This design was run with a modified .lib file in place of the original IHP SG13G2 PDK's. Gate delays, capacitances and power were changed (see the excerpt below), so these are not the results of the original IHP SG13G2. The PDK's .lef, .gds and wire RC files are unchanged.

--- config.mk ---
export PLATFORM = ihp-sg13g2
export DESIGN_NAME = fpu_rr_arbiter
export DESIGN_NICKNAME = d
export VERILOG_FILES = /design/src/rtl/fpu_rr_arbiter.sv
export SDC_FILE = /design/constraint.sdc
export NUM_CORES = 1
export LEC_CHECK = 0
export ABC_AREA = 1
export BUFFER_PORTS_ARGS = -buffer_cell sg13g2_buf_1
export CAP_MARGIN = 20
export CORE_ASPECT_RATIO = 0.6
export CORE_UTILIZATION = 50
export CTS_BUF_LIST = sg13g2_buf_4 sg13g2_buf_8
export DETAILED_ROUTE_END_ITERATION = 7
export GPL_ROUTABILITY_DRIVEN = 0
export LIB_FILES = /design/modified/sg13g2_stdcell_typ_1p20V_25C.lib
export PLACE_DENSITY = 0.95
export SLEW_MARGIN = 20
export SYNTH_ARGS = -nofsm -noshare
export SYNTH_HDL_FRONTEND = slang
export SYNTH_SLANG_ARGS = --single-unit
--- constraint.sdc ---
create_clock -name clk -period 5 [get_ports clk]
set_input_delay 1 -clock clk [delete_from_list [all_inputs] [get_ports clk]]
set_output_delay 1 -clock clk [all_outputs]
set_load 0.03 [all_outputs]
--- src/rtl/fpu_rr_arbiter.sv ---
// Round-robin arbiter sharing one pipelined FP16 FPU between NREQ requesters.
// Optional per-requester in-flight limit: define FPU_ARB_CREDIT_EN.
module fpu_rr_arbiter #(
    parameter int NREQ    = 4,
    parameter int WIDTH   = 16,
    parameter int FPU_LAT = 3,
    parameter int MAX_OUT = 2
) (
    input  logic                    clk,
    input  logic                    rst,
    input  logic [NREQ-1:0]         req_valid,
    output logic [NREQ-1:0]         req_ready,
    input  logic [NREQ*WIDTH-1:0]   req_a,
    input  logic [NREQ*WIDTH-1:0]   req_b,
    input  logic [NREQ*2-1:0]       req_op,
    output logic [WIDTH-1:0]        fpu_a,
    output logic [WIDTH-1:0]        fpu_b,
    output logic [1:0]              fpu_op,
    input  logic [WIDTH-1:0]        fpu_o,
    output logic [NREQ-1:0]         rsp_valid,
    output logic [WIDTH-1:0]        rsp_data
);

    localparam int IDW = $clog2(NREQ);
    localparam int IW  = IDW + 1;

    if (NREQ < 2 || FPU_LAT < 1 || MAX_OUT < 1) begin : g_param_check
        $error("fpu_rr_arbiter: illegal parameter values");
    end

    logic [IDW-1:0]              rr_ptr_q, rr_ptr_d;
    logic [WIDTH-1:0]            fpu_a_q, fpu_a_d;
    logic [WIDTH-1:0]            fpu_b_q, fpu_b_d;
    logic [1:0]                  fpu_op_q, fpu_op_d;
    logic [FPU_LAT:0]            tv_q, tv_d;
    logic [FPU_LAT:0][IDW-1:0]   tid_q, tid_d;
    logic [NREQ-1:0]             rsp_valid_q, rsp_valid_d;
    logic [WIDTH-1:0]            rsp_data_q, rsp_data_d;

    logic [NREQ-1:0]             elig;
    logic [NREQ-1:0]             gnt;
    logic [IDW-1:0]              gnt_id;
    logic                        found;
    logic                        issue;
    logic [IW-1:0]               idx;

`ifdef FPU_ARB_CREDIT_EN
    localparam int CW = $clog2(MAX_OUT + 1);

    logic [NREQ-1:0][CW-1:0]     cnt_q, cnt_d;

    // A requester at its in-flight limit is invisible to the scan.
    always_comb begin
        elig = '0;
        for (int k = 0; k < NREQ; k++) begin
            elig[k] = req_valid[k] && (cnt_q[k] != CW'(MAX_OUT));
        end
    end

    always_comb begin
        cnt_d = cnt_q;
        for (int k = 0; k < NREQ; k++) begin
            cnt_d[k] = cnt_q[k] + CW'(req_ready[k]) - CW'(rsp_valid_q[k]);
        end
    end

    always_ff @(posedge clk or posedge rst) begin
        if (rst) begin
            cnt_q <= '0;
        end else begin
            cnt_q <= cnt_d;
        end
    end
`else
    always_comb begin
        elig = req_valid;
    end
`endif

    always_comb begin
        found  = 1'b0;
        gnt_id = '0;
        idx    = '0;
        for (int i = 0; i < NREQ; i++) begin
            idx = IW'(rr_ptr_q) + IW'(i);
            if (idx >= IW'(NREQ)) begin
                idx = idx - IW'(NREQ);
            end
            if (!found && elig[idx[IDW-1:0]]) begin
                found  = 1'b1;
                gnt_id = idx[IDW-1:0];
            end
        end
        issue = found && !rst;
        gnt   = issue ? (NREQ'(1) << gnt_id) : '0;
    end

    always_comb begin
        rr_ptr_d = rr_ptr_q;
        fpu_a_d  = fpu_a_q;
        fpu_b_d  = fpu_b_q;
        fpu_op_d = fpu_op_q;
        if (issue) begin
            rr_ptr_d = (gnt_id == IDW'(NREQ - 1)) ? '0 : gnt_id + IDW'(1);
            fpu_a_d  = req_a[int'(gnt_id)*WIDTH +: WIDTH];
            fpu_b_d  = req_b[int'(gnt_id)*WIDTH +: WIDTH];
            fpu_op_d = req_op[int'(gnt_id)*2 +: 2];
        end
    end

    // Stage 0 lines up with the FPU input register; the last stage
    // lines up with fpu_o.
    always_comb begin
        tv_d  = {tv_q[FPU_LAT-1:0], issue};
        tid_d = {tid_q[FPU_LAT-1:0], gnt_id};
    end

    always_comb begin
        rsp_valid_d = '0;
        rsp_data_d  = rsp_data_q;
        if (tv_q[FPU_LAT]) begin
            rsp_valid_d = NREQ'(1) << tid_q[FPU_LAT];
            rsp_data_d  = fpu_o;
        end
    end

    always_ff @(posedge clk or posedge rst) begin
        if (rst) begin
            rr_ptr_q    <= '0;
            fpu_a_q     <= '0;
            fpu_b_q     <= '0;
            fpu_op_q    <= '0;
            tv_q        <= '0;
            tid_q       <= '0;
            rsp_valid_q <= '0;
            rsp_data_q  <= '0;
        end else begin
            rr_ptr_q    <= rr_ptr_d;
            fpu_a_q     <= fpu_a_d;
            fpu_b_q     <= fpu_b_d;
            fpu_op_q    <= fpu_op_d;
            tv_q        <= tv_d;
            tid_q       <= tid_d;
            rsp_valid_q <= rsp_valid_d;
            rsp_data_q  <= rsp_data_d;
        end
    end

    assign req_ready = gnt;
    assign fpu_a     = fpu_a_q;
    assign fpu_b     = fpu_b_q;
    assign fpu_op    = fpu_op_q;
    assign rsp_valid = rsp_valid_q;
    assign rsp_data  = rsp_data_q;

endmodule

--- ihp-sg13g2_excerpts/config.mk ---
# From ihp-sg13g2/config.mk (excerpt)
# The design's config.mk overrides what is set with ?=.
export DONT_USE_CELLS += \
sg13g2_lgcp_1 \
sg13g2_sighold \
sg13g2_slgcp_1 \
sg13g2_dfrbp_2
export CORE_MARGIN ?= 17.5
export PLACE_DENSITY ?= 0.65
export MIN_ROUTING_LAYER    ?= Metal2
export MAX_ROUTING_LAYER    ?= Metal5
--- ihp-sg13g2_excerpts/tech.lef ---
# From ihp-sg13g2/lef/sg13g2_tech.lef (excerpt)
LAYER Metal1
  TYPE ROUTING ;
  DIRECTION HORIZONTAL ;
  PITCH 0.42 ;
  WIDTH 0.16 ;
END Metal1
LAYER Metal2
  TYPE ROUTING ;
  DIRECTION VERTICAL ;
  PITCH 0.48 ;
  WIDTH 0.20 ;
END Metal2
LAYER Metal3
  TYPE ROUTING ;
  DIRECTION HORIZONTAL ;
  PITCH 0.42 ;
  WIDTH 0.20 ;
END Metal3
LAYER Metal4
  TYPE ROUTING ;
  DIRECTION VERTICAL ;
  PITCH 0.48 ;
  WIDTH 0.20 ;
END Metal4
LAYER Metal5
  TYPE ROUTING ;
  DIRECTION HORIZONTAL ;
  PITCH 0.42 ;
  WIDTH 0.20 ;
END Metal5
# From ihp-sg13g2/lef/sg13g2_stdcell.lef (excerpt)
SITE CoreSite
  CLASS CORE ;
  SIZE 0.48 BY 3.78 ;
END CoreSite
--- ihp-sg13g2_excerpts/setRC.tcl ---
# From ihp-sg13g2/setRC.tcl (excerpt)
# kohm/um and pF/um, for estimates until the routed wires are extracted.
set_layer_rc -layer Metal2 -resistance 2.53519E-03 -capacitance 1.69121E-04
set_layer_rc -layer Metal3 -resistance 1.54329E-03 -capacitance 1.82832E-04
set_layer_rc -layer Metal4 -resistance 6.31424E-04 -capacitance 1.66454E-04
set_layer_rc -layer Metal5 -resistance 6.84051E-04 -capacitance 8.57431E-05
set_wire_rc -signal -resistance 2.07259E-03 -capacitance 1.73072E-04
set_wire_rc -clock -resistance 2.48603E-03 -capacitance 1.44812E-04
--- ihp-sg13g2_excerpts/modified/cells.lib ---
/* modified .lib: these are not the original PDK's values */
/* Excerpt of the modified library that the flow read. Cells: for some kinds of gate, the type with
   the most instances after synthesis of the first run. Some cells of the worst setup path after
   synthesis of the first run are included. Delay tables are given for some arcs of that path, cut
   to the rows and columns near its slews and loads. Of an arc's conditions, only those that set its
   delay on the path are kept. The other tables are samples, cut to their first index points.
   Everything else is left out. */
/* /design/modified/sg13g2_stdcell_typ_1p20V_25C.lib (modified) */
library (sg13g2_stdcell_typ_1p20V_25C) {
  delay_model : table_lookup;
  capacitive_load_unit (1,pf);
  leakage_power_unit : "1pW";
  time_unit : "1ns";
  voltage_unit : "1V";
  nom_voltage : 1.2;
  power_lut_template (POWER_7x7ds1) {
    variable_1 : input_transition_time;
    variable_2 : total_output_net_capacitance;
  }
  lu_table_template (TIMING_DELAY_7x7ds1) {
    variable_1 : input_net_transition;
    variable_2 : total_output_net_capacitance;
  }
  power_lut_template (passive_POWER_7x1ds1) {
    variable_1 : input_transition_time;
  }
  cell (sg13g2_buf_4) {
    area : 14.5152;
    pin (X) {
      direction : "output";
      function : "A";
      timing () {
        related_pin : "A";
        timing_sense : positive_unate;
        timing_type : combinational;
        cell_fall (TIMING_DELAY_7x7ds1) {
          index_1 ("0.0186, 0.0966, 0.174");
          index_2 ("0.001, 0.0936");
          values ( \
            "0.0624446, 0.126646", \
            "0.0998451, 0.165055", \
            "0.124525, 0.191821" \
          );
        }
      }
    }
    pin (A) {
      direction : "input";
      capacitance : 0.00296172;
      rise_capacitance : 0.00308736;
      fall_capacitance : 0.00283609;
    }
  }
  cell (sg13g2_buf_8) {
    area : 23.5872;
    cell_leakage_power : 1787.14;
    pin (X) {
      direction : "output";
      function : "A";
      internal_power () {
        related_pin : "A";
        rise_power (POWER_7x7ds1) {
          index_1 ("0.0186, 0.0966");
          index_2 ("0.001, 0.1872, 0.312");
          values ( \
            "0.0232508, 0.0259099, 0.0260445", \
            "0.0227928, 0.0246328, 0.025269" \
          );
        }
      }
    }
    pin (A) {
      direction : "input";
      capacitance : 0.00685262;
      rise_capacitance : 0.00696708;
      fall_capacitance : 0.00673818;
    }
  }
  cell (sg13g2_dfrbpq_1) {
    area : 48.9888;
    cell_leakage_power : 714.722;
    pin (Q) {
      direction : "output";
      function : "IQ";
      timing () {
        related_pin : "CLK";
        timing_sense : non_unate;
        timing_type : rising_edge;
        cell_rise (TIMING_DELAY_7x7ds1) {
          index_1 ("0.0186, 0.0966, 0.174");
          index_2 ("0.001, 0.0234, 0.039");
          values ( \
            "0.159438, 0.225987, 0.270169", \
            "0.197761, 0.264896, 0.309197", \
            "0.223943, 0.290955, 0.335244" \
          );
        }
      }
    }
    pin (CLK) {
      direction : "input";
      capacitance : 0.00274198;
      rise_capacitance : 0.00293966;
      fall_capacitance : 0.00251136;
      internal_power () {
        rise_power (passive_POWER_7x1ds1) {
          index_1 ("0.0186, 0.0966, 0.174");
          values ( \
            "0.0109363, 0.0105539, 0.01058" \
          );
        }
      }
    }
    pin (D) {
      direction : "input";
      capacitance : 0.00140542;
      rise_capacitance : 0.00139543;
      fall_capacitance : 0.00141542;
    }
    pin (RESET_B) {
      direction : "input";
      capacitance : 0.00503579;
      rise_capacitance : 0.00504562;
      fall_capacitance : 0.0050276;
    }
    ff (IQ,IQN) {
      clear : "RESET_B'";
      clocked_on : "CLK";
      next_state : "D";
    }
  }
  cell (sg13g2_inv_1) {
    area : 5.4432;
    cell_leakage_power : 127.896;
    pin (Y) {
      direction : "output";
      function : "!(A)";
      timing () {
        related_pin : "A";
        timing_sense : negative_unate;
        timing_type : combinational;
        cell_rise (TIMING_DELAY_7x7ds1) {
          index_1 ("0.0186, 0.0966");
          index_2 ("0.18, 0.3");
          values ( \
            "0.481901, 0.790028", \
            "0.5241, 0.831616" \
          );
        }
      }
    }
    pin (A) {
      direction : "input";
      capacitance : 0.00217926;
      rise_capacitance : 0.00221859;
      fall_capacitance : 0.00213994;
    }
  }
  cell (sg13g2_mux2_1) {
    area : 18.144;
    cell_leakage_power : 500.068;
    pin (X) {
      direction : "output";
      function : "(!S*A0)+(S*A1)";
      timing () {
        related_pin : "A0";
        timing_sense : positive_unate;
        timing_type : combinational;
        cell_rise (TIMING_DELAY_7x7ds1) {
          index_1 ("0.0186, 0.0966, 0.174");
          index_2 ("0.001, 0.0234, 0.039");
          values ( \
            "0.0645429, 0.122237, 0.158501", \
            "0.0935559, 0.151521, 0.187865", \
            "0.113299, 0.171994, 0.208454" \
          );
        }
      }
    }
    pin (A0) {
      direction : "input";
      capacitance : 0.00255811;
      rise_capacitance : 0.00259717;
      fall_capacitance : 0.00251903;
    }
    pin (A1) {
      direction : "input";
      capacitance : 0.00265384;
      rise_capacitance : 0.00269275;
      fall_capacitance : 0.00261493;
    }
    pin (S) {
      direction : "input";
      capacitance : 0.00464629;
      rise_capacitance : 0.00468886;
      fall_capacitance : 0.00460371;
    }
  }
  cell (sg13g2_nand2_1) {
    area : 7.2576;
    cell_leakage_power : 145.43;
    pin (Y) {
      direction : "output";
      function : "!(A*B)";
      timing () {
        related_pin : "A";
        timing_sense : negative_unate;
        timing_type : combinational;
        cell_rise (TIMING_DELAY_7x7ds1) {
          index_1 ("0.0186, 0.0966");
          index_2 ("0.001, 0.0234");
          values ( \
            "0.0184016, 0.0703568", \
            "0.0354015, 0.104906" \
          );
        }
      }
      internal_power () {
        related_pin : "B";
        rise_power (POWER_7x7ds1) {
          index_1 ("0.0186, 0.0966");
          index_2 ("0.001, 0.0234");
          values ( \
            "0.00141943, 0.00152679", \
            "0.00130842, 0.00142773" \
          );
        }
      }
    }
    pin (A) {
      direction : "input";
      capacitance : 0.0023376;
      rise_capacitance : 0.00237139;
      fall_capacitance : 0.00230382;
    }
    pin (B) {
      direction : "input";
      capacitance : 0.00241228;
      rise_capacitance : 0.00250778;
      fall_capacitance : 0.00231676;
    }
  }
  cell (sg13g2_nor3_1) {
    area : 9.072;
    cell_leakage_power : 180.66;
    pin (Y) {
      direction : "output";
      function : "!(A+B+C)";
      timing () {
        related_pin : "A";
        timing_sense : negative_unate;
        timing_type : combinational;
        cell_rise (TIMING_DELAY_7x7ds1) {
          index_1 ("0.0186, 0.0966");
          index_2 ("0.0234, 0.039");
          values ( \
            "0.305918, 0.457478", \
            "0.336312, 0.488347" \
          );
        }
      }
    }
    pin (A) {
      direction : "input";
      capacitance : 0.00252922;
      rise_capacitance : 0.00249491;
      fall_capacitance : 0.00256353;
    }
    pin (B) {
      direction : "input";
      capacitance : 0.0025387;
      rise_capacitance : 0.00253063;
      fall_capacitance : 0.00254678;
    }
    pin (C) {
      direction : "input";
      capacitance : 0.00243496;
      rise_capacitance : 0.00249999;
      fall_capacitance : 0.00236993;
    }
  }
  cell (sg13g2_o21ai_1) {
    area : 9.072;
    cell_leakage_power : 217.821;
    pin (Y) {
      direction : "output";
      function : "!((A1+A2)*B1)";
      timing () {
        related_pin : "B1";
        timing_sense : negative_unate;
        timing_type : combinational;
        when : "(!A1 * A2)";
        cell_fall (TIMING_DELAY_7x7ds1) {
          index_1 ("0.6408, 1.263, 2.5074");
          index_2 ("0.001, 0.0234");
          values ( \
            "0.0748071, 0.257363", \
            "0.0920879, 0.338919", \
            "0.110245, 0.440969" \
          );
        }
      }
    }
    pin (A1) {
      direction : "input";
      capacitance : 0.0023938;
      rise_capacitance : 0.00245957;
      fall_capacitance : 0.00232803;
    }
    pin (A2) {
      direction : "input";
      capacitance : 0.00237183;
      rise_capacitance : 0.00250455;
      fall_capacitance : 0.0022391;
    }
    pin (B1) {
      direction : "input";
      capacitance : 0.00227884;
      rise_capacitance : 0.00234273;
      fall_capacitance : 0.00221494;
    }
  }
  cell (sg13g2_xnor2_1) {
    area : 14.5152;
    cell_leakage_power : 237.616;
    pin (Y) {
      direction : "output";
      function : "!(A^B)";
      timing () {
        related_pin : "A";
        timing_sense : non_unate;
        timing_type : combinational;
        cell_rise (TIMING_DELAY_7x7ds1) {
          index_1 ("0.0186, 0.0966, 0.174");
          index_2 ("0.001, 0.0234");
          values ( \
            "0.041885, 0.14354", \
            "0.0630921, 0.168309", \
            "0.0762663, 0.189703" \
          );
        }
      }
    }
    pin (A) {
      direction : "input";
      capacitance : 0.00528448;
      rise_capacitance : 0.00531568;
      fall_capacitance : 0.00525328;
    }
    pin (B) {
      direction : "input";
      capacitance : 0.00478301;
      rise_capacitance : 0.00480303;
      fall_capacitance : 0.00476299;
    }
  }
}
Results with the modified .lib:
; Word-level counts from Yosys, hierarchy flattened
; Cells that the tools add are included.
[totals]
reg_bits = 68
latchBits = 0
ram_bits = 0
rom_bits = 0
in_bits = 158
out_inout_bits = 58
word_cells = 64
mem_count = 0
[classes]
n_addsub = 8
n_mul = 0
div = 0
magnitude_cmp = 8
n_eq_ne = 1
shifts = 5
n_mux = 23
bitwise_logic = 0
n_reduce_logical = 8
[ops]
columns = op, n
row1 = indexed part select 64 x 7 -> 16 bit, 2
row2 = 2-to-1 mux 2 bit, 9
row3 = less-than comparator 2 x 3 -> 1 bit (second input constant), 4
row4 = greater-or-equal comparator 3 bit (second input constant), 3
row5 = binary-select mux 1 bit (select 2 bit), 4
row6 = 2-to-1 mux 1 bit, 8
row7 = 2-to-1 mux 4 bit, 2
row8 = indexed part select 8 x 4 -> 2 bit, 1
row9 = << shifter 1 x 2 -> 4 bit (first input constant), 2
row10 = subtractor 2 x 1 -> 2 bit (second input constant), 4
row11 = adder 2 x 2 -> 3 bit (second input constant), 2
row12 = logical AND 1 bit, 4
row13 = zero test 1 bit, 4
row14 = adder 2 x 1 -> 3 bit (second input constant), 1
row15 = greater-or-equal comparator 2 x 3 -> 1 bit (second input constant), 1
row16 = adder 2 x 1 -> 2 bit (second input constant), 1
row17 = == test 2 bit (second input constant), 1

; Logic depth before layout (Yosys ltp)
; Gate-level depths: netlist of the first run.
[logic_depth]
word_depth = 16
ltp_mapped = 18
ltp_nobuf = 15

; Worst setup path before layout of the first run
; Ideal clock, no wire load.
[synth_path]
path_type = input-to-output
start = in rst
end = out req_ready[3]
arrival_ns = 2.511
required_ns = 4.000
path_slack_ns = 1.489
cell_stages = 4
n_path_buf = 1
cell_sequence = inv_1 o21ai_1 buf_4 nor3_1
[synth_via]
elab_chain_cells = 3
[synth_rtl]
columns = element, line
row1 = from (decl), 10  ; input logic rst,
row2 = zero test 1 bit (no line), n/a
row3 = logical AND 1 bit, 94  ; issue = found && !rst;
row4 = 2-to-1 mux 4 bit, 95  ; gnt = issue ? (NREQ'(1) << gnt_id) : '0;
row5 = to (decl), 12  ; output logic [NREQ-1:0] req_ready,
; No other way between the ends.

; Final worst setup path of the first run
[layout_path]
start = in req_valid[3]
end = out req_ready[0]
[layout_via]
elab_chain_cells = 14
elab_cells_between_ends = 25
cone_classes = shift: 1 / mux: 17 / reduce/logical: 7
[layout_rtl]
columns = element, line
row1 = from (decl), 11  ; input logic [NREQ-1:0] req_valid,
row2 = binary-select mux 1 bit (select 2 bit), 89  ; if (!found && elig[idx[IDW-1:0]]) begin
row3 = 2-to-1 mux 1 bit (implied by the code), 89
row4 = 2-to-1 mux 1 bit, 89
row5 = zero test 1 bit, 89
row6 = logical AND 1 bit, 89
row7 = 2-to-1 mux 1 bit, 89
row8 = zero test 1 bit, 89
row9 = logical AND 1 bit, 89
row10 = 2-to-1 mux 1 bit, 89
row11 = zero test 1 bit, 89
row12 = logical AND 1 bit, 89
row13 = 2-to-1 mux 2 bit / 2-to-1 mux 1 bit (equally long branches), 89
row14 = << shifter 1 x 2 -> 4 bit / logical AND 1 bit (equally long branches), "95, 94"
row15 = 2-to-1 mux 4 bit *, 95
; Mark *: on every way between the ends. The rest lies on a longest branch, timed or not. The select of a mux whose other input is x is not followed.

; Cells and area after synthesis of the first run, for the excerpt's cell types
[synth_cells_by_type]
columns = cell, n, area_um2
row1 = nand2_1, 163, 1183.0
row2 = dfrbpq_1, 68, 3331.2
row3 = o21ai_1, 37, 335.7
row4 = buf_8, 20, 471.7
row5 = mux2_1, 16, 290.3
row6 = inv_1, 15, 81.6
row7 = buf_4, 4, 58.1
row8 = nor3_1, 3, 27.2
row9 = xnor2_1, 1, 14.5
row10 = other types (13), 178, 1887.0
row11 = all cells, 505, 7680.4

; Cell delays on the worst setup path before layout of the first run
; Ideal clock, no wire load.
[synth_path_start]
path_type = input-to-output
port_arrival_ns = 1.0000
[synth_arcs]
columns = cell, arc, edge_in_out, input_slew_ns, fanout, load_cap_pF, cell_delay_ns, out_arrival_ns
row1 = inv_1, A->Y, fall->rise, 0.0000, 69, 0.3454, 0.8969, 1.8969
row2 = o21ai_1, B1->Y, rise->fall, 1.2966, 1, 0.0028, 0.1130, 2.0098
row3 = buf_4, A->X, fall->fall, 0.1293, 10, 0.0216, 0.1250, 2.1348
row4 = nor3_1, A->Y, fall->rise, 0.0352, 1, 0.0300, 0.3766, 2.5114
[synth_capture]
arrival_ns = 2.5114
required_ns = 4.0000
path_slack_ns = 1.4886

Results with the modified .lib:
==> impl_metrics.toml, run 1 <==
[status]
outcome = "finished with violations"
violations = "max-fanout violations"

[synthesis]
mappedNetlistNets = 663
synth_area_per_cell_um2 = 15.2
ys_seq_area_frac = 0.434
ys_top_cells_by_area = "dfrbpq_1, nand3_1, nand2_1"
ys_warn_count = 1
syn_inst = 505
synth_cell_types = 22
yosys_register_bits = 68
synth_area_um2 = 7680
synth_top_area_frac = 0.434
yosysTopAreaCell = "dfrbpq_1"

[worst_setup_path]
critPathKind = "in -> out"
critPathSlowestCell = "o21ai_1"
start_kind = "input pin"
critical_path.max_fanout = 8
required_ns = 4.00
end_kind = "output port"
reg2reg_slack_ns = 2.79
worst_path_most_repeated_cell = "buf_1"
crit_chain = "buf_1 > nand2_1 > o21ai_1 > nor2_2 > inv_2 > o21ai_1 > inv_1 > buf_1 > nand3_1 > inv_1 > buf_1"
reg2reg_depth = 17
crit_arrival_ns = 2.01
max_stage_delay_ns = 0.19

[clock_network]
postCtsSetupBuffers = 0
cts.sink_count = 68
cts.clk_slew.worst_paths_ns = 0.03
cts-htree-levels = 4
clock_latency_ns = 0.20
ctsRootBufferMaster = "buf_8"
cts_tree = "done"
cts_buffer_depth = 2
post_cts_resized = 0
cts_inserted_buffers = 17
postCtsHoldBufs = 0

[global_route]
track_usage = 0.0977
grt_max_degree = 17
antenna_found_initial = 0
grt_pass1_vias = 4439
grt-ovfl-total = 0
grt_pass1_wl_mm = 29.3

[sta]
drv_slew = 0
skew_ns = 0.00427
fin_tns_setup_ns = 0
finalSetupViolCount = 0
fin_crit_sh = 0.602
worst_slew_pin_slew_ns = 0.222
post-route-min-period_ns = 3.01
fmax_mhz = 332
rsz0062_at_grt = "false"
max_slew_margin = 0.911
fin_ws_ns = 1.99
hold_violations = 0
drv_fanout = 1

[finish]
final_util = 0.622
layout_commonest_cell = "buf_1"
area_delta_synth_final_pct = 22.0
num_antenna_cells = 0
final_cell_mix = "buf_1, nand2_1, nand3_1, dfrbpq_1, o21ai_1"
fillers = 773
final_nets = 923
layout-drive-gt1-share = 0.0529
fin_cells = 775

[placement]
place.detailed.hpwl_mm = 15.7
port_buffers = 215
dpl.cell_count = 746
dp_slack_ns = 2.03

[die]
tap_cells = 0
ioPinCount = 216
rows = 25
core_um2 = 15100
initial_core_util = 0.510
die_x_um = 195
dieArea_um2 = 25500
die_h_um = 131

[job]
drv_cap = 0

[routing]
wirelength_mm = 19.0
route.detailed.drc = 0
first_pass_iters = 4
vias = 4343
wl_per_cell_um = 24.6
vias_per_cell = 5.60
drtIter0Drc = 230
ant_nets = 0

[min_path]
hold_class = "reg -> reg"
hold_path_depth = 0
==> synth_stat cells <==
cell type  number
buf_1           5
buf_16          7
buf_2           7
buf_4           4
buf_8          20
dfrbpq_1       68
inv_1          15
inv_2           3
inv_4           1
inv_8           1
mux2_1         16
nand2_1       163
nand2_2         5
nand3_1       143
nand3b_1        1
nand4_1         1
nor2_1          1
nor2_2          2
nor3_1          3
o21ai_1        37
xnor2_1         1
xor2_1          1
==> flip-flops by register name (all words and copies together), names as in the netlist <==
| name | count |
|---|---|
| fpu_b | 16 |
| fpu_op | 2 |
| tid_d | 6 |
| tv_q | 4 |
| rsp_valid | 4 |
| rsp_data | 16 |
| rr_ptr_q | 2 |
| fpu_a | 16 |
| tid_q | 2 |
==> cells by family (layout without fill, tap and decap cells) <==
| logic type | after synthesis | after routing | share of synthesized area |
|---|---|---|---|
| xor+xnor | 2 | 2 | 0.00378 |
| simple gates | 319 | 319 | 0.340 |
| compound gates | 37 | 37 | 0.0437 |
| flops | 68 | 68 | 0.434 |
| mux | 16 | 16 | 0.0378 |
| buf+inv | 63 | 333 | 0.141 |
==> routing by layer <==
metal   share of wire  track usage  routed length [um]  vias up
Metal2           0.47        0.213                8980     1970
Metal4          0.017            0                 317        0
Metal1              -            -                   -     2263
Metal3           0.51        0.181                9730      110
Metal5              0            0                   0        -
==> critical path: cells and delay by family <==
family | cells | cell delay, ns
buffers and inverters | 6 | 0.58
AND/OR/NAND/NOR | 3 | 0.19
AO/OA/AOI/OAI | 2 | 0.25
==> final cells by class <==
cell class / instances / area, um2 / share of cell area
timing repair buffer: 284 / 2060 / 0.220
multi-input combinational: 374 / 3270 / 0.349
sequential: 68 / 3330 / 0.356
clock buffer: 29 / 575 / 0.0614
inverter: 20 / 132 / 0.0141
==> through the flow <==
step,hold WS (ns),cell area (um2)
2_1_floorplan,0.187,7680
3_3_place_gp,0.188,8790
3_5_place_dp,0.188,8790
4_1_cts,0.192,9370
5_1_grt,0.192,9370
6_report,0.191,9370
==> final timing paths <==
check | endpoint | from
min reg2reg | tv_q[2] | tv_q[1]
min | tv_q[2] | tv_q[1]
min in group asynchronous | fpu_b[11] | rst
max reg2reg | fpu_a[6] | rr_ptr_q[0]
max in group asynchronous | tv_q[3] | rst
max | req_ready[0] | req_valid[3]
Power of run 1 is not shown: default switching activity piles up to over one toggle a cycle in this logic, so the estimate is an artifact.
==> run 2: changes to the inputs <==
==> constraint.sdc (replaced) <==
create_clock -name clk -period 3 [get_ports clk]
set_input_delay 0.6 -clock clk [delete_from_list [all_inputs] [get_ports clk]]
set_output_delay 0.6 -clock clk [all_outputs]
set_load 0.03 [all_outputs]
Results with the modified .lib:
==> run 2 against run 1 <==
Net effect: the run still ends with max-fanout violations unresolved; global-route usage barely moved; setup slack lost 1.1 ns; cell count grew 0.13%; die area is the same; critical path depth up 3; worst hold slack better by 0.0043 ns; clock-buffer cell count is the same; wire length is 1.4% higher; sequential share of layout area barely moved; non-clock buffer count rose by 1.
==> impl_metrics.toml, run 2 (synthesis results as in run 1) <==
[clock_network]
postCtsSetupBuffers = 0
ctsRootBufferMaster = "buf_8"
cts.sink_count = 68
cts.clk_slew.worst_paths_ns = 0.03
cts_buffer_depth = 2
post_cts_resized = 0
cts-htree-levels = 4
cts_inserted_buffers = 17
cts_tree = "done"
postCtsHoldBufs = 0
clock_latency_ns = 0.20

[sta]
finalSetupViolCount = 0
drv_slew = 0
post-route-min-period_ns = 2.15
fin_crit_sh = 0.718
drv_fanout = 1
fin_tns_setup_ns = 0
rsz0062_at_grt = "false"
fmax_mhz = 464
hold_violations = 0
worst_slew_pin_slew_ns = 0.222
skew_ns = 0.00445
max_slew_margin = 0.912

[routing]
wirelength_mm = 19.3
route.detailed.drc = 0
vias_per_cell = 5.53
first_pass_iters = 4
wl_per_cell_um = 24.9
ant_nets = 0
drtIter0Drc = 256
vias = 4293

[placement]
dpl_cell_area_um2 = 8800
dpl.cell_count = 747
place.detailed.hpwl_mm = 16.2
port_buffers = 215

[status]
outcome = "finished with violations"
violations = "max-fanout violations"

[die]
die_h_um = 131
dieArea_um2 = 25500
rows = 25
ioPinCount = 216
core_um2 = 15100
tap_cells = 0
die_x_um = 195
initial_core_util = 0.510

[worst_setup_path]
critPathSlowestCell = "buf_1"
reg2reg_slack_ns = 1.14
critPathTopFamily = "simple AND/OR/NAND/NOR gates"
critPathLaunch = "req_valid[3]"
required_ns = 2.40
end_kind = "output port"
crit_arrival_ns = 1.55
start_kind = "input pin"
worst_path_most_repeated_cell = "nand2_1"
crit_buf_inv = 4
critical_path.max_fanout = 8
max_stage_delay_ns = 0.15
crit_chain = "buf_1 > nand2_1 > o21ai_1 > nor2_2 > nand2_1 > nand2_1 > nand2_1 > nand2_1 > nand2_2 > buf_1 > nor2_1 > nand2_1 > inv_1 > buf_1"
critPathKind = "in -> out"
r2r_start = "rr_ptr_q[0]"

[finish]
multiInputGateArea_um2 = 3270
final_cell_mix = "buf_1, nand2_1, nand3_1, dfrbpq_1, o21ai_1"
final_util = 0.623
area_delta_synth_final_pct = 22.1
seq_area_um2 = 3330
design_area_um2 = 9380
final_nets = 924
num_antenna_cells = 0
fillers = 788
fin_cells = 776
layout-drive-gt1-share = 0.0528
layout_commonest_cell = "buf_1"

[job]
drv_cap = 0

[global_route]
grt_pass1_wl_mm = 29.8
antenna_found_initial = 0
grt_max_degree = 17
track_usage = 0.0982
grt_pass1_vias = 4568
grt-ovfl-total = 0

[min_path]
min_from = "tid_d[2]"
hold_class = "reg -> reg"
-- run 2: cell types whose count changed in the layout (fill, tap and decap cells not counted), sizes merged --
cell	change
buf	+1
-- run 2: area by class of cell --
type                    count  share of cell area
inverters                  20              0.0141
repair buffers            285               0.221
multi-input cells         374               0.349
flip-flops and latches     68               0.355
clock buffers              29              0.0613
-- run 2: layer usage --
metal   vias up  track usage  routed length [um]
Metal1     2272            -                   -
Metal2     1933        0.212                9230
Metal3       86        0.181                9690
Metal4        2      0.00193                 361
Metal5        -            0                  20
-- run 2: per-stage QoR --
step                      hold slack [ns]  worst slack [ns]
after floorplan                     0.187             0.289
after global placement              0.187             0.935
after detailed placement            0.188             0.876
after CTS                           0.195             0.870
after global routing                0.201             0.726
final                               0.196             0.846
-- run 2: worst paths after layout --
kind                                end  cells after the start
max                        req_ready[1]                     14
min                            tid_d[4]                      0
min reg2reg                    tid_d[4]                      0
max reg2reg                    fpu_a[7]                     15
min in group asynchronous   rsp_data[4]                      2
max in group asynchronous     fpu_a[10]                      6
Power of run 2 is left out for the same reason.
==> run 3: changes to the inputs <==
--- a/config.mk
+++ b/config.mk
@@ -9,12 +9,12 @@
 export BUFFER_PORTS_ARGS = -buffer_cell sg13g2_buf_1
 export CAP_MARGIN = 20
 export CORE_ASPECT_RATIO = 0.6
-export CORE_UTILIZATION = 50
+export CORE_UTILIZATION = 45
 export CTS_BUF_LIST = sg13g2_buf_4 sg13g2_buf_8
 export DETAILED_ROUTE_END_ITERATION = 7
 export GPL_ROUTABILITY_DRIVEN = 0
 export LIB_FILES = /design/modified/sg13g2_stdcell_typ_1p20V_25C.lib
-export PLACE_DENSITY = 0.95
+export PLACE_DENSITY = 0.91
 export SLEW_MARGIN = 20
 export SYNTH_ARGS = -nofsm -noshare
 export SYNTH_HDL_FRONTEND = slang
==> constraint.sdc (replaced) <==
create_clock -name clk -period 1.8 [get_ports clk]
set_input_delay 0.36 -clock clk [delete_from_list [all_inputs] [get_ports clk]]
set_output_delay 0.36 -clock clk [all_outputs]
set_load 0.03 [all_outputs]
Results with the modified .lib:
==> run 3 against run 2 <==
Net effect: the run still ends with max-fanout violations unresolved; non-clock buffer count up 6; clock-buffer cell count unchanged; worst hold slack worse by 0.0014 ns; clock skew down 0.00063 ns; via count up 0.23%; sequential cell count unchanged; first-iteration DRC count down 7.0%; cell count up 0.77%; register-to-register slack worse by 0.92 ns; critical path type is now reg -> out.
==> impl_metrics.toml, run 3 (synthesis results as in run 1) <==
[status]
outcome = "finished with violations"
violations = "max-fanout violations"

[routing]
first_pass_iters = 4
wirelength_mm = 19.8
vias_per_cell = 5.50
ant_nets = 0
wl_per_cell_um = 25.3
drtIter0Drc = 238
vias = 4303
route.detailed.drc = 0

[worst_setup_path]
end_kind = "output port"
start_kind = "flip-flop"
critPathKind = "reg -> out"
crit_arrival_ns = 1.32
max_stage_delay_ns = 0.19
worst_r2r_endpoint = "fpu_a[3]"
worst-path-stages = 12
critPathSlowestCell = "dfrbpq_1"
r2r_start = "rr_ptr_q[0]"
crit_chain = "buf_2 > inv_8 > nand2_2 > nand2_2 > nor2_2 > inv_2 > nand3b_1 > inv_2 > nor2_2 > nand3_1 > inv_1 > buf_1"
reg2reg_depth = 15
required_ns = 1.44
cp-endpoint = "req_ready[0]"
reg2reg_slack_ns = 0.22
critPathTopFamily = "simple AND/OR/NAND/NOR gates"
critical_path.max_fanout = 8
crit_buf_inv = 6
critPathLaunch = "rr_ptr_q[0]"

[sta]
fin_crit_sh = 0.933
max_slew_margin = 0.911
drv_fanout = 1
hold_violations = 0
post-route-min-period_ns = 1.68
worst_slew_pin_slew_ns = 0.222
drv_slew = 0
fin_tns_setup_ns = 0
finalSetupViolCount = 0
skew_ns = 0.00382
rsz0062_at_grt = "false"
fmax_mhz = 595

[clock_network]
cts.clk_slew.worst_paths_ns = 0.03
postCtsSetupBuffers = 0
cts_tree = "done"
cts.sink_count = 68
clock_latency_ns = 0.21
cts_buffer_depth = 2
cts_inserted_buffers = 17
ctsRootBufferMaster = "buf_8"
cts-htree-levels = 4

[die]
die_h_um = 136
core_um2 = 16500
dieArea_um2 = 27700
rows = 26
die_x_um = 204
initial_core_util = 0.465
tap_cells = 0
ioPinCount = 216

[global_route]
grt_pass1_vias = 4637
grt-ovfl-total = 0
grt_pass1_wl_mm = 30.3
track_usage = 0.0965
antenna_found_initial = 0
grt_max_degree = 17

[finish]
fillers = 911
layout_commonest_cell = "buf_1"
design_area_um2 = 9440
area_delta_synth_final_pct = 22.9
layout-drive-gt1-share = 0.0678
final_nets = 930
final_cell_mix = "buf_1, nand2_1, nand3_1, dfrbpq_1, o21ai_1"
num_antenna_cells = 0

[placement]
port_buffers = 215
place.detailed.hpwl_mm = 16.9
dpl_cell_area_um2 = 8860

[min_path]
min_from = "tid_d[2]"
hold_class = "reg -> reg"

[job]
drv_cap = 0
-- run 3: timing repair --
action,in CTS,in global routing
hold buffers,0,0
gates resized for setup,0,3
setup endpoints to repair,0,8
-- run 3: layout make-up --
type | instances | area (um2) | area share
Sequential cell | 68 | 3330 | 0.353
Multi-Input combinational cell | 374 | 3270 | 0.346
Clock buffer | 29 | 575 | 0.0609
Timing Repair Buffer | 291 | 2130 | 0.226
Inverter | 20 | 134 | 0.0142
-- run 3: worst min path at each step --
stage                           to  slack (ns)  cells after the start
after floorplan           tid_d[4]        0.19                      0
final                     tid_d[4]        0.19                      0
after CTS                  tv_q[3]        0.20                      0
after detailed placement  tid_d[4]        0.19                      0
after global placement    tid_d[4]        0.19                      0
after global routing      tid_q[6]        0.20                      0
-- run 3: metal layers --
layer   wire length [um]  GRT usage  part of all wire  up-vias
Metal1                 -          -                 -     2277
Metal2              9870      0.226              0.50     1936
Metal3              9640      0.167              0.49       88
Metal4               306          0             0.015        2
Metal5                 1          0          0.000050        -
-- run 3: metrics by stage --
step                       util  cells  setup WS [ns]  hold WS, ns
after floorplan               -    505         0.0514        0.187
after CTS                 0.572    782         0.0368        0.196
after global placement    0.537    753          0.170        0.187
final                     0.572    782          0.120        0.194
after detailed placement  0.537    753          0.122        0.188
after global routing      0.572    782       0.000991        0.203
Power of run 3 is left out for the same reason.
